**src/rtl/edge_detector_bank.sv**
```systemverilog
// edge_detector_bank: multi-channel synchroniser, optional debounce, mode-gated edge pulses and sticky pending flags.
// Define EDGE_BANK_DEBOUNCE_EN to build the per-channel debounce counters.
module edge_detector_bank #(
    parameter int CHANNELS        = 4,
    parameter int SYNC_STAGES     = 2,
    parameter int DEBOUNCE_CYCLES = 16
) (
    input  logic                    clock_i,
    input  logic                    reset_i,
    input  logic                    enable_i,
    input  logic [CHANNELS-1:0]     signal_i,
    input  logic [2*CHANNELS-1:0]   mode_i,
    input  logic [CHANNELS-1:0]     clear_i,
    output logic [CHANNELS-1:0]     level_o,
    output logic [CHANNELS-1:0]     rising_o,
    output logic [CHANNELS-1:0]     falling_o,
    output logic [CHANNELS-1:0]     event_o,
    output logic [CHANNELS-1:0]     pending_o,
    output logic                    any_pending_o
);
    localparam int CW = $clog2(DEBOUNCE_CYCLES + 1);

    if (CHANNELS < 1 || SYNC_STAGES < 2 || DEBOUNCE_CYCLES < 1) begin : g_bad_params
        $error("edge_detector_bank: invalid parameters");
    end

    logic [SYNC_STAGES*CHANNELS-1:0] chain_q;
    logic [CHANNELS-1:0] sync, level_q, rising_q, falling_q, pending_q;
    logic [CHANNELS-1:0] accept, rise_d, fall_d, mode_rise, mode_fall;

    assign sync = chain_q[SYNC_STAGES*CHANNELS-1 -: CHANNELS];

    for (genvar c = 0; c < CHANNELS; c++) begin : g_ch
        assign mode_rise[c] = mode_i[2*c];
        assign mode_fall[c] = mode_i[2*c+1];
`ifdef EDGE_BANK_DEBOUNCE_EN
        logic [CW-1:0] cnt_q;
        always_ff @(posedge clock_i) begin
            if (reset_i || !enable_i || sync[c] == level_q[c] || accept[c])
                cnt_q <= '0;
            else
                cnt_q <= cnt_q + CW'(1);
        end
        assign accept[c] = enable_i && sync[c] != level_q[c] && cnt_q == CW'(DEBOUNCE_CYCLES - 1);
`else
        assign accept[c] = enable_i && sync[c] != level_q[c];
`endif
    end

    assign rise_d = accept & sync & mode_rise;
    assign fall_d = accept & ~sync & mode_fall;

    always_ff @(posedge clock_i) begin
        if (reset_i) begin
            chain_q   <= '0;
            level_q   <= '0;
            rising_q  <= '0;
            falling_q <= '0;
            pending_q <= '0;
        end else begin
            chain_q   <= {chain_q[(SYNC_STAGES-1)*CHANNELS-1:0], signal_i};
            level_q   <= enable_i ? level_q ^ accept : sync;
            rising_q  <= rise_d;
            falling_q <= fall_d;
            // an event still showing on event_o also outlasts a same-cycle clear
            pending_q <= (pending_q & ~clear_i) | rise_d | fall_d | rising_q | falling_q;
        end
    end

    assign level_o       = level_q;
    assign rising_o      = rising_q;
    assign falling_o     = falling_q;
    assign event_o       = rising_q | falling_q;
    assign pending_o     = pending_q;
    assign any_pending_o = |pending_q;
endmodule

```
**config.mk**
```make
export PLATFORM = asap7
export DESIGN_NAME = edge_detector_bank
export DESIGN_NICKNAME = d
export VERILOG_FILES = /design/src/rtl/edge_detector_bank.sv
export SDC_FILE = /design/constraint.sdc
export NUM_CORES = 1
export LEC_CHECK = 0
export BUFFER_PORTS_ARGS = -buffer_cell BUFx2_ASAP7_75t_R
export CAP_MARGIN = 5
export CELL_PAD_IN_SITES_DETAIL_PLACEMENT = 1
export CELL_PAD_IN_SITES_GLOBAL_PLACEMENT = 1
export CORE_MARGIN = 1
export CORE_UTILIZATION = 38
export CORNER = WC
export CTS_CLUSTER_DIAMETER = 5
export CTS_CLUSTER_SIZE = 40
export DETAILED_ROUTE_END_ITERATION = 10
export HOLD_SLACK_MARGIN = 10.0
export PLACE_DENSITY_LB_ADDON = 0.15
export RECOVER_POWER = 100
export SYNTH_ARGS = -nofsm -noshare
export SYNTH_HDL_FRONTEND = slang
export SYNTH_SLANG_ARGS = --single-unit
```
**constraint.sdc**
```tcl
# times in ps, capacitances in fF
create_clock -name clock_i -period 295 [get_ports clock_i]
set_input_delay 29.5 -clock clock_i [delete_from_list [all_inputs] [get_ports clock_i]]
set_output_delay 29.5 -clock clock_i [all_outputs]
set_load 1 [all_outputs]
```
**asap7_excerpts/config.mk**
```make
# Excerpt of asap7/config.mk
# The design's config.mk overrides what is set with ?=.
export DONT_USE_CELLS          = *x1p*_ASAP7* *xp*_ASAP7*
export DONT_USE_CELLS          += SDF* ICG*
export MIN_ROUTING_LAYER       ?= M2
export MIN_CLK_ROUTING_LAYER   ?= M4
export MAX_ROUTING_LAYER       ?= M7
```
**asap7_excerpts/tech.lef**
```lef
# Excerpt of asap7/lef/asap7_tech_1x_201209.lef
LAYER M2
  TYPE ROUTING ;
  DIRECTION HORIZONTAL ;
  WIDTH 0.018 ;
  PITCH 0.045 0.036 ;
END M2
LAYER M3
  TYPE ROUTING ;
  DIRECTION VERTICAL ;
  PITCH 0.036 ;
  WIDTH 0.018 ;
END M3
LAYER M4
  TYPE ROUTING ;
  DIRECTION HORIZONTAL ;
  PITCH 0.048 ;
  WIDTH 0.024 ;
END M4
LAYER M5
  TYPE ROUTING ;
  DIRECTION VERTICAL ;
  PITCH 0.048 ;
  WIDTH 0.024 ;
END M5
LAYER M6
  TYPE ROUTING ;
  DIRECTION HORIZONTAL ;
  PITCH 0.064 ;
  WIDTH 0.032 ;
END M6
LAYER M7
  TYPE ROUTING ;
  DIRECTION VERTICAL ;
  PITCH 0.064 ;
  WIDTH 0.032 ;
  TYPE ROUTING ;
  DIRECTION VERTICAL ;
END M7
# Excerpt of asap7/lef/asap7sc7p5t_28_R_1x_220121a.lef
SITE asap7sc7p5t
  CLASS CORE ;
  SIZE 0.054 BY 0.270 ;
END asap7sc7p5t
```
**asap7_excerpts/setRC.tcl**
```tcl
# Excerpt of asap7/setRC.tcl
# Resistance in kohm and capacitance in fF, per um of wire. Final timing uses extracted values instead.
set_layer_rc -layer M2 -resistance 4.62311E-02 -capacitance 1.84542E-01
set_layer_rc -layer M3 -resistance 3.63251E-02 -capacitance 1.53955E-01
set_layer_rc -layer M4 -resistance 2.03083E-02 -capacitance 1.89434E-01
set_layer_rc -layer M5 -resistance 1.93005E-02 -capacitance 1.71593E-01
set_layer_rc -layer M6 -resistance 1.18619E-02 -capacitance 1.76146E-01
set_layer_rc -layer M7 -resistance 1.25311E-02 -capacitance 1.47030E-01
set_wire_rc -signal -resistance 3.23151E-02 -capacitance 1.73323E-01
set_wire_rc -clock -resistance 5.13971E-02 -capacitance 1.44549E-01
```
**asap7_excerpts/cells.lib**
```liberty
/* Parts of the Liberty data used for synthesis and timing (excerpt, values as in the source). It
   holds, for a selection of cell families, the type with the most instances after synthesis of run
   1. It also covers part of the worst setup path after synthesis of run 1. Delay tables are given
   for some arcs of that path. Further tables are examples, with their first few index points only.
   Units and nominal conditions, the same in each file, are given once. Other cells, attributes and
   tables are omitted. */
/* asap7/lib/NLDM/asap7sc7p5t_INVBUF_RVT_SS_nldm_220122.lib.gz */
library (asap7sc7p5t_INVBUF_RVT_SS_nldm_211120) {
  delay_model : table_lookup;
  capacitive_load_unit (1,ff);
  leakage_power_unit : "1pW";
  time_unit : "1ps";
  voltage_unit : "1V";
  nom_temperature : 100;
  nom_voltage : 0.63;
  operating_conditions (PVT_0P63V_100C) {
    process : 1;
    temperature : 100;
    voltage : 0.63;
  }
  lu_table_template (delay_template_7x7_x1) {
    variable_1 : input_net_transition;
    variable_2 : total_output_net_capacitance;
  }
  cell (INVx1_ASAP7_75t_R) {
    area : 0.04374;
    leakage_power () {
      value : 707.158;
    }
    pin (Y) {
      direction : output;
      function : "!A";
      timing () {
        related_pin : "A";
        timing_sense : negative_unate;
        timing_type : combinational;
        cell_rise (delay_template_7x7_x1) {
          index_1 ("5, 10, 20, 40, 80, 160, 320");
          index_2 ("0.72, 1.44, 2.88, 5.76, 11.52, 23.04, 46.08");
          values ( \
            "9.93603, 14.6233, 23.8787, 42.3144, 79.1168, 152.711, 299.817", \
            "11.7055, 16.4251, 25.6911, 44.1006, 80.8881, 154.471, 301.598", \
            "15.21, 20.0288, 29.3156, 47.7034, 84.4857, 158.116, 305.027", \
            "20.1677, 26.8262, 36.9058, 55.3468, 92.0173, 165.379, 312.396", \
            "26.7299, 36.0015, 49.924, 70.5385, 107.323, 180.453, 327.172", \
            "35.0102, 47.861, 67.3146, 96.2208, 137.845, 211.234, 357.597", \
            "45.5214, 63.2034, 89.6068, 130.32, 188.379, 272.288, 419.513" \
          );
        }
      }
    }
    pin (A) {
      direction : input;
      capacitance : 0.578766;
    }
  }
}
/* asap7/lib/NLDM/asap7sc7p5t_SEQ_RVT_SS_nldm_220123.lib */
library (asap7sc7p5t_SEQ_RVT_SS_nldm_220123) {
  power_lut_template (passive_power_template_7x1) {
    variable_1 : input_transition_time;
  }
  cell (DFFHQNx1_ASAP7_75t_R) {
    area : 0.2916;
    leakage_power () {
      value : 3148.24;
    }
    pin (QN) {
      direction : output;
      function : "IQN";
    }
    pin (CLK) {
      direction : input;
      capacitance : 0.446638;
      internal_power () {
        when : "(!D * !QN)";
        fall_power (passive_power_template_7x1) {
          index_1 ("5, 10, 20");
          values ( \
            "0.451302, 0.449199, 0.445102" \
          );
        }
      }
    }
    pin (D) {
      direction : input;
      capacitance : 0.524726;
    }
    ff (IQN,IQNN) {
      clocked_on : "CLK";
      next_state : "!D";
    }
  }
}
/* asap7/lib/NLDM/asap7sc7p5t_SIMPLE_RVT_SS_nldm_211120.lib.gz */
library (asap7sc7p5t_SIMPLE_RVT_SS_nldm_211120) {
  lu_table_template (delay_template_7x7_x1) {
    variable_1 : input_net_transition;
    variable_2 : total_output_net_capacitance;
  }
  power_lut_template (power_template_7x7_x1) {
    variable_1 : input_transition_time;
    variable_2 : total_output_net_capacitance;
  }
  cell (NOR2x1_ASAP7_75t_R) {
    area : 0.08748;
    leakage_power () {
      value : 1352.53;
    }
    pin (Y) {
      direction : output;
      function : "(!A * !B)";
      internal_power () {
        related_pin : "B";
        rise_power (power_template_7x7_x1) {
          index_1 ("5, 10, 20");
          index_2 ("0.72, 1.44, 2.88");
          values ( \
            "0.179063, 0.181669, 0.1831", \
            "0.174262, 0.177388, 0.180003", \
            "0.170389, 0.172932, 0.176836" \
          );
        }
      }
    }
    pin (A) {
      direction : input;
      capacitance : 0.940205;
    }
    pin (B) {
      direction : input;
      capacitance : 0.955654;
    }
  }
  cell (OR3x2_ASAP7_75t_R) {
    area : 0.10206;
    pin (Y) {
      direction : output;
      function : "(A) + (B) + (C)";
      timing () {
        related_pin : "B";
        timing_sense : positive_unate;
        timing_type : combinational;
        cell_rise (delay_template_7x7_x1) {
          index_1 ("5, 10, 20, 40, 80, 160, 320");
          index_2 ("1.44, 2.88, 5.76, 11.52, 23.04, 46.08, 92.16");
          values ( \
            "22.5398, 27.6989, 37.288, 55.9347, 92.9399, 166.752, 314.307", \
            "24.3439, 29.5074, 39.092, 57.7468, 94.7588, 168.593, 316.13", \
            "28.1141, 33.2591, 42.8386, 61.5047, 98.5116, 172.352, 319.901", \
            "34.8004, 39.9658, 49.5335, 68.211, 105.264, 179.099, 326.666", \
            "44.31, 49.6484, 59.251, 78.0379, 115.08, 188.897, 336.436", \
            "57.2195, 62.8347, 72.698, 91.1828, 128.49, 202.258, 349.731", \
            "74.0861, 80.4161, 90.5135, 109.128, 146.069, 219.963, 368.236" \
          );
        }
      }
    }
    pin (A) {
      direction : input;
      capacitance : 0.54974;
    }
    pin (B) {
      direction : input;
      capacitance : 0.50876;
    }
    pin (C) {
      direction : input;
      capacitance : 0.538296;
    }
  }
}
```
* Cells and area after synthesis of run 1, for the excerpt's cell types *
instances and area
  cell type                      count  total area (sq um)
  DFFHQNx1                       24     6.998
  INVx1                          21     0.919
  NOR2x1                         12     1.050
  OR3x2                          2      0.204
  types not in the excerpt (10)  27     4.155
  all cells                      86     13.326

* Slew, load and delay along the worst setup path after synthesis of run 1 *
OpenSTA, ideal clock, no wires.

launch
  kind = register to register
  clock arrival at the launching flip-flop = 0.0 ps

arc by arc
  cell type  pins       edge in and out  input slew (ps)  fanout  load (fF)  cell delay (ps)  output arrival (ps)
  DFFHQNx1   CLK to QN  rise to fall     0.0              2       1.43       75.4             75.4
  INVx1      A to Y     fall to rise     40.0             2       1.43       26.8             102.1
  AND5x1     B to Y     rise to rise     31.3             2       1.03       62.0             164.1
  OR3x2      B to Y     rise to rise     29.9             1       0.52       28.1             192.2

end of the path
  arrival = 192.2 ps
  data required time = 267.6 ps
  slack = 75.3 ps

==> results of run 1 <==
## layout by cell type, fill, tap and decap left out, drive strengths merged
master | synthesis | layout
AND5 | 8 | 8
NOR2 | 12 | 12
AND2 | 4 | 4
BUF | 3 | 67
OA21 | 4 | 4
OR3 | 4 | 4
NAND2 | 4 | 4
AND4 | 1 | 1
DFFHQN | 24 | 24
INV | 22 | 23
## final cells by class
cell class | count | area [µm²]
Clock buffer | 3 | 0.219
Clock inverter | 1 | 0.0729
Fill cell | 250 | 14.6
Sequential cell | 24 | 7.00
Inverter | 22 | 0.962
Timing Repair Buffer | 64 | 4.68
Tap cell | 42 | 1.22
Multi-Input combinational cell | 37 | 4.62
## worst max-delay path by stage
stage / slack, ps / to / cells past startpoint
2_1_floorplan: 75 / pending_o[1] / 3
3_3_place_gp: 76 / pending_o[2] / 3
3_5_place_dp: 71 / pending_o[2] / 3
4_1_cts: 7 / any_pending_o / 3
5_1_grt: -0.7 / any_pending_o / 3
6_report: 12 / any_pending_o / 3
## per-layer routing
layer  global-route usage, %  wire, µm  vias up
M1                         -         -      396
M4                      2.82        29       25
M3                      11.2       120       44
M6                         0         0        0
M7                         0         0        -
M5                      2.71        16        0
M2                      7.78        76      440
## sequential cells by signal, summed over array words and instances (netlist names)
signal	count
level_o	4
rising_o	4
chain_q	8
pending_o	4
falling_o	4
## report_power, final
| part | total [mW] | internal (mW) | switching (mW) |
|---|---|---|---|
| logic | 0.0155 | 0.00901 | 0.00633 |
| clock network | 0.0314 | 0.00946 | 0.0219 |
| registers | 0.0788 | 0.0774 | 0.00132 |
| total | 0.126 | 0.0959 | 0.0296 |
## metrics by stage
step                util, %  instances  area (µm²)
finish                 56.3        193        18.8
CTS                    56.2        191        18.8
global placement       50.5        165        16.9
floorplan                 -         86        13.3
detailed placement     50.5        165        16.9
global route           56.3        193        18.8
## logic make-up after synthesis
logic type | share of synthesized area (%)
simple gates | 31.6
buf+inv | 12.8
compound gates | 3.06
flops | 52.5
## worst max-delay path, stage by stage, from the launching register on
cell and delay (ps):
DFFHQNx1 94, AND4x1 48, INVx1 13, BUFx3 26
## repair_timing
item,CTS,global route
hold buffers,18,2
setup endpoints to repair,1,1
hold endpoints to repair,12,6
setup buffers,4,0
resized for setup,0,1
pin swaps,0,1
==> impl_metrics.yaml, run 1 <==
status:
  status: "finished clean"
route:
  wl_per_cell_um: 1.25
  drc: 0
  via_per_inst: 4.69
  drt_first_iter_violations: 0
  first_pass_iters: 1
  drtAntennaViolNets: 0
  wl_um: 242
  vias: 905
yosys:
  syn_avg_cell_area_um2: 0.155
  ys.flop_type: "DFFHQNx1"
  synth_area_um2: 13.3
  synth_nets: 105
  yosys-top-cells-count: "DFFHQNx1, INVx1, NOR2x1, AND5x2"
  synth_top_area_cell: "DFFHQNx1"
  synth_area_leaders: "DFFHQNx1, AND5x2, NOR2x1, INVx1, BUFx12f"
  yosysWarnings: 1
  synthCells: 86
  synth_most_common_cell: "DFFHQNx1"
  synth_top_area_share_pct: 52.5
  yosysSeqAreaShare_pct: 52.5
  synth-seq-cells: 24
  synth_cell_types: 14
  async_flop_share_pct: 0
setup_path:
  path_max_fanout: 2
  reg2reg_depth: 4
  crit_type: "register to output port"
  crit_start: "pending_o[1]"
  r2r-end: "pending_o[1]"
  r2r_setup_slack_ps: 65
  cp-end-kind: "output port"
  required_ps: 266
  reg2reg_from: "pending_o[1]"
  start_kind: "register"
  cp.arrival_ps: 253
floorplanning:
  fp-row-count: 21
  start_util_pct: 39.9
  io_pins: 40
  die_area_um2: 62.7
  die_h_um: 7.92
  core_region_area_um2: 33.4
  die_x_um: 7.92
global_routing:
  grt_max_degree: 17
  grt_overflow_total: 0
  grt_pass1_vias: 995
  grt.total_usage_pct: 5.00
  grt_pass1_wl_um: 385
clock_tree:
  clock_latency_ps: 72
  root_buffer: "BUFx2"
  clock-sinks: 24
  cts_buffer_depth: 2
  h-tree-depth: 1
  clk_pin_slew_ps: 60
  cts_tree: "done"
  cts_buffers: 3
sta:
  drv_slew: 0
  final-setup-viol-count: 0
  finalSetupTns_ps: 0
  finalWorstSetupSlack_ps: 12.2
  hold_viol: 0
  rsz0062_at_grt: "true"
  period_minus_slack_ps: 283
  slew_headroom_pct: 39.2
  fmax_mhz: 3540
  whs_ps: 17.1
  period_share_pct: 95.9
  worstMarginPinSlew_ps: 195
  skew_ps: 7.25
hold_path:
  hp-class: "input pin to register"
  hp-start: "mode_i[4]"
  holdPathEnd: "rising_o[2]"
  hold-path-cell-count: 3
pwr:
  ir_drop_uv: 3630
  fin_total_pwr_mw: 0.126
  p_leak_nw: 241
  power.density_nw_per_um2: 6690
layout:
  nets: 171
  antenna_cells: 0
  synthToLayoutAreaGrowth_pct: 40.9
  final_layout_size_suffix_gt1_share_pct: 55.6
placement:
  hpwlAfterDp_um: 177
  gp_congestion: 0.461
  place_ws_ps: 71.3
  portBuffers: 39
run:
  timing.max_cap.violations: 0
Power figures use the tool's default switching activity.
==> run 2: changes to the inputs <==
Settings changed: REMOVE_ABC_BUFFERS set to 1.
==> run 2 against run 1 <==
  * Setup slack worse by 2.4 ps
  * Cell area is 1.9% lower
  * Die area stayed put
  * Worst hold slack worse by 4.9 ps
  * Largest power group unchanged
==> impl_metrics.yaml, run 2 (synthesis gave the netlist of run 1 again) <==
status:
  status: "finished clean"
route:
  first_pass_iters: 1
  wl_um: 242
  wl_per_cell_um: 1.29
  route.m4.wl_um: 21
  via_per_inst: 4.86
  drc: 0
  drt_first_iter_violations: 0
  wl_m2_um: 80
  drtAntennaViolNets: 0
  wl_m3_um: 126
  vias: 914
setup_path:
  slowest_delay_ps: 97
  cp_slowest_cell: "DFFHQNx1"
  worstPathCellList: "AND4x1, INVx1, BUFx3"
  path_buf_inv: 2
  crit_type: "register to output port"
  cp.arrival_ps: 256
  cp-end-kind: "output port"
  required_ps: 266
  start_kind: "register"
  cp_top_family: "flip-flops"
  path_max_fanout: 3
layout:
  antenna_cells: 0
  final_layout_size_suffix_gt1_share_pct: 54.1
  top_register: "chain_q"
  final_common_cell: "BUFx2"
  synthToLayoutAreaGrowth_pct: 38.2
  layout_common_cells: "BUFx2, DFFHQNx1, INVx1"
  largest_reg_flops: 8
  nets: 167
global_routing:
  grt.total_usage_pct: 4.95
  grt_pass1_wl_um: 381
  grt_pass1_vias: 955
  grt_max_degree: 17
  grt_overflow_total: 0
sta:
  worstMarginPinSlew_ps: 198
  rsz0062_at_grt: "false"
  finalSetupTns_ps: 0
  fmax_mhz: 3510
  slew_headroom_pct: 38.2
  skew_ps: 0.227
  hold_viol: 0
  final-setup-viol-count: 0
  period_minus_slack_ps: 285
  period_share_pct: 96.7
  whs_ps: 12.3
  drv_slew: 0
run:
  timing.max_cap.violations: 0
placement:
  hpwlAfterDp_um: 190
  gp_congestion: 0.469
  portBuffers: 39
floorplanning:
  die_h_um: 7.92
  die_area_um2: 62.7
  start_util_pct: 39.9
  fp-row-count: 21
  io_pins: 40
  core_region_area_um2: 33.4
  die_x_um: 7.92
clock_tree:
  h-tree-depth: 1
  cts_buffer_depth: 2
  cts_tree: "done"
  cts_buffers: 3
  clk_pin_slew_ps: 56
  root_buffer: "BUFx2"
  clock_latency_ps: 69
  clock-sinks: 24
pwr:
  ir_drop_uv: 4050
  p_leak_nw: 233
  power.density_nw_per_um2: 6620
hold_path:
  hp-class: "input pin to register"
## run 2: layout make-up
type | count | area [µm²]
fillers | 251 | 15.0
repair buffers | 60 | 4.39
inverters | 22 | 0.962
clock buffers | 3 | 0.219
flip-flops and latches | 24 | 7.00
multi-input cells | 37 | 4.62
well taps | 42 | 1.22
## run 2: worst paths after layout
check        depth (start not counted)  slack [ps]       endpoint          from
max                                  3          10  any_pending_o  pending_o[3]
max reg2reg                          4          65   pending_o[1]  pending_o[1]
min reg2reg                          1          72     chain_q[7]    chain_q[3]
min                                  3          12     chain_q[5]       reset_i
## run 2: layer usage
layer / global-route usage [%] / part of all wire [%] / vias up
M3: 11.3 / 52 / 46
M7: 0 / 0 / -
M1: - / - / 387
M4: 2.20 / 8.7 / 23
M2: 8.02 / 33 / 458
M6: 0 / 0 / 0
M5: 2.64 / 5.4 / 0
## run 2: stage by stage
step	setup WS, ps	std cells	cell area [µm²]	utilization [%]	total power [mW]
final	9.79	188	18.4	55.2	0.122
after global routing	0.615	188	18.4	55.2	0.125
after CTS	1.03	186	18.4	55.1	0.123
after detailed placement	72.3	165	16.9	50.5	0.0944
after global placement	78.0	165	16.9	50.5	0.0941
after floorplan	75.4	83	12.7	-	0.0871
## run 2: where the power goes
part	leakage (nW)	internal [mW]	switching, mW
combinational	167	0.00873	0.00623
sequential	63.2	0.0774	0.00138
clock	2.83	0.00827	0.0197
## run 2: tightest hold or removal path, cell delays in order
cell and delay (ps):
BUFx2 21, BUFx2 40, NOR2x1 19
## run 2: what timing repair did
action	4_1_cts	5_1_grt
gates resized for setup	0	1
pin swaps	0	1
endpoints found under the hold margin	12	0
hold buffers	16	0
endpoints found under the setup margin	1	1
setup buffers	2	2
==> run 3: changes to the inputs <==
Settings changed: ABC_AREA set to 1, CORE_UTILIZATION 38 to 41.
Clock period 295 ps to 355 ps, I/O delays scaled along.
==> run 3 against run 2 <==
  * Non-clock buffer count down 7
  * Sequential share of layout area down 2.1 points
  * Clock power about the same
  * Clock skew up 5.5 ps
==> impl_metrics.yaml, run 3 <==
sta:
  hold_viol: 0
  final-setup-viol-count: 0
  finalSetupTns_ps: 0
  rsz0062_at_grt: "false"
  period_share_pct: 89.3
  worstMarginPinSlew_ps: 226
  slew_headroom_pct: 29.4
  drv_slew: 0
  skew_ps: 5.74
  fmax_mhz: 3160
  period_minus_slack_ps: 317
setup_path:
  cp.arrival_ps: 281
  path_max_fanout: 2
  start_kind: "register"
  reg2reg_from: "chain_q[6]"
  crit_type: "register to output port"
  required_ps: 320
  crit_start: "pending_o[2]"
  cp-end-kind: "output port"
layout:
  nets: 183
  fin_util_pct: 58.5
  top_register: "chain_q"
  synthToLayoutAreaGrowth_pct: 33.9
  final_layout_size_suffix_gt1_share_pct: 47.2
  design_area_um2: 19.5
  fill_cells: 259
  final_common_cell: "BUFx2"
  antenna_cells: 0
  layout_common_cells: "BUFx2, DFFHQNx1, INVx1"
  largest_reg_flops: 8
  instances_no_fill: 205
yosys:
  synth_cell_types: 13
  synth_top_area_cell: "DFFHQNx1"
  synth_most_common_cell: "DFFHQNx1"
  synth-seq-cells: 24
  syn_avg_cell_area_um2: 0.135
  synth_top_area_share_pct: 48.0
  ys.flop_type: "DFFHQNx1"
  async_flop_share_pct: 0
  synth_area_um2: 14.6
  yosysSeqAreaShare_pct: 48.0
  yosysWarnings: 1
  yosys-top-cells-count: "DFFHQNx1, INVx1, NOR2x1, AND2x2, NAND2x1"
  synthCells: 108
  synth_area_leaders: "DFFHQNx1, NOR2x1, AND2x2, NAND2x1, OAI21x1"
floorplanning:
  die_area_um2: 63.4
  core_region_area_um2: 33.4
  start_util_pct: 43.6
  io_pins: 40
  die_h_um: 7.96
  fp-row-count: 21
  die_x_um: 7.96
pwr:
  fin_total_pwr_mw: 0.108
  ir_drop_uv: 3440
  p_leak_nw: 244
  power.density_nw_per_um2: 5550
placement:
  hpwlAfterDp_um: 212
  portBuffers: 39
  placed_area_um2: 18.3
  dpl.cell_count: 188
  gp_congestion: 0.475
route:
  drc: 0
  wl_m2_um: 86
  wl_m3_um: 120
  wl_per_cell_um: 1.23
  first_pass_iters: 1
  via_per_inst: 4.67
  vias: 957
  drtAntennaViolNets: 0
  route.m4.wl_um: 25
  drt_first_iter_violations: 0
  wl_um: 252
run:
  timing.max_cap.violations: 0
status:
  status: "finished clean"
clock_tree:
  cts_buffer_depth: 2
  clk_pin_slew_ps: 59
  clock-sinks: 24
  clock_latency_ps: 70
  cts_tree: "done"
  cts_buffers: 3
  cts_setup_buffers: 0
  root_buffer: "BUFx2"
  h-tree-depth: 1
global_routing:
  grt_max_degree: 14
  grt_pass1_vias: 1042
  grt_overflow_total: 0
  grt.total_usage_pct: 5.28
  grt_pass1_wl_um: 411
hold_path:
  hp-start: "enable_i"
  hp-class: "input pin to register"
## run 3: kinds of logic after synthesis
| family | count (synthesis) | synth area share (%) |
|---|---|---|
| buf+inv | 23 | 9.61 |
| compound gates | 12 | 9.21 |
| flops | 24 | 48.0 |
| simple gates | 49 | 33.1 |
## run 3: worst paths after layout
kind / cells after the start / to / slack (ps)
worst max register to register: 3 / pending_o[2] / 130
worst min-delay path: 4 / pending_o[0] / 13
worst min register to register: 1 / chain_q[5] / 70
worst max-delay path: 3 / any_pending_o / 38
## run 3: critical path, stage by stage, from the launching register on
cell and delay [ps]:
DFFHQNx1 95, INVx1 23, OR4x1 60, BUFx2 33
## run 3: through the flow
stage | setup WS (ps) | hold WS (ps)
floorplan | 142 | 28.3
global placement | 114 | 72.0
detailed placement | 110 | 72.8
CTS | 36.3 | 10.0
global route | 26.2 | 8.98
finish | 38.1 | 12.7
## run 3: area by class of cell
type	count	area, µm²	area share, %
well taps	42	1.22	6.28
clock buffers	4	0.335	1.72
inverters	21	0.919	4.71
flip-flops and latches	24	7.00	35.9
repair buffers	53	3.86	19.8
multi-input cells	61	6.17	31.6
## run 3: power by group
part / switching [mW] / internal (mW)
Clock: 0.0175 / 0.0108
Combinational: 0.00644 / 0.00744
Sequential: 0.00140 / 0.0643
## run 3: metal layers
metal / GRT usage [%] / part of all wire, % / vias to the layer above
M2: 8.20 / 34 / 456
M1: - / - / 428
M4: 2.66 / 9.9 / 23
M5: 2.90 / 8.3 / 0
M6: 0 / 0 / 0
M7: 0 / 0 / -
M3: 12.0 / 48 / 50
## run 3: timing repair
item,4_1_cts,5_1_grt
hold buffers,9,4
hold endpoints to repair,11,4
gates resized for setup,0,0
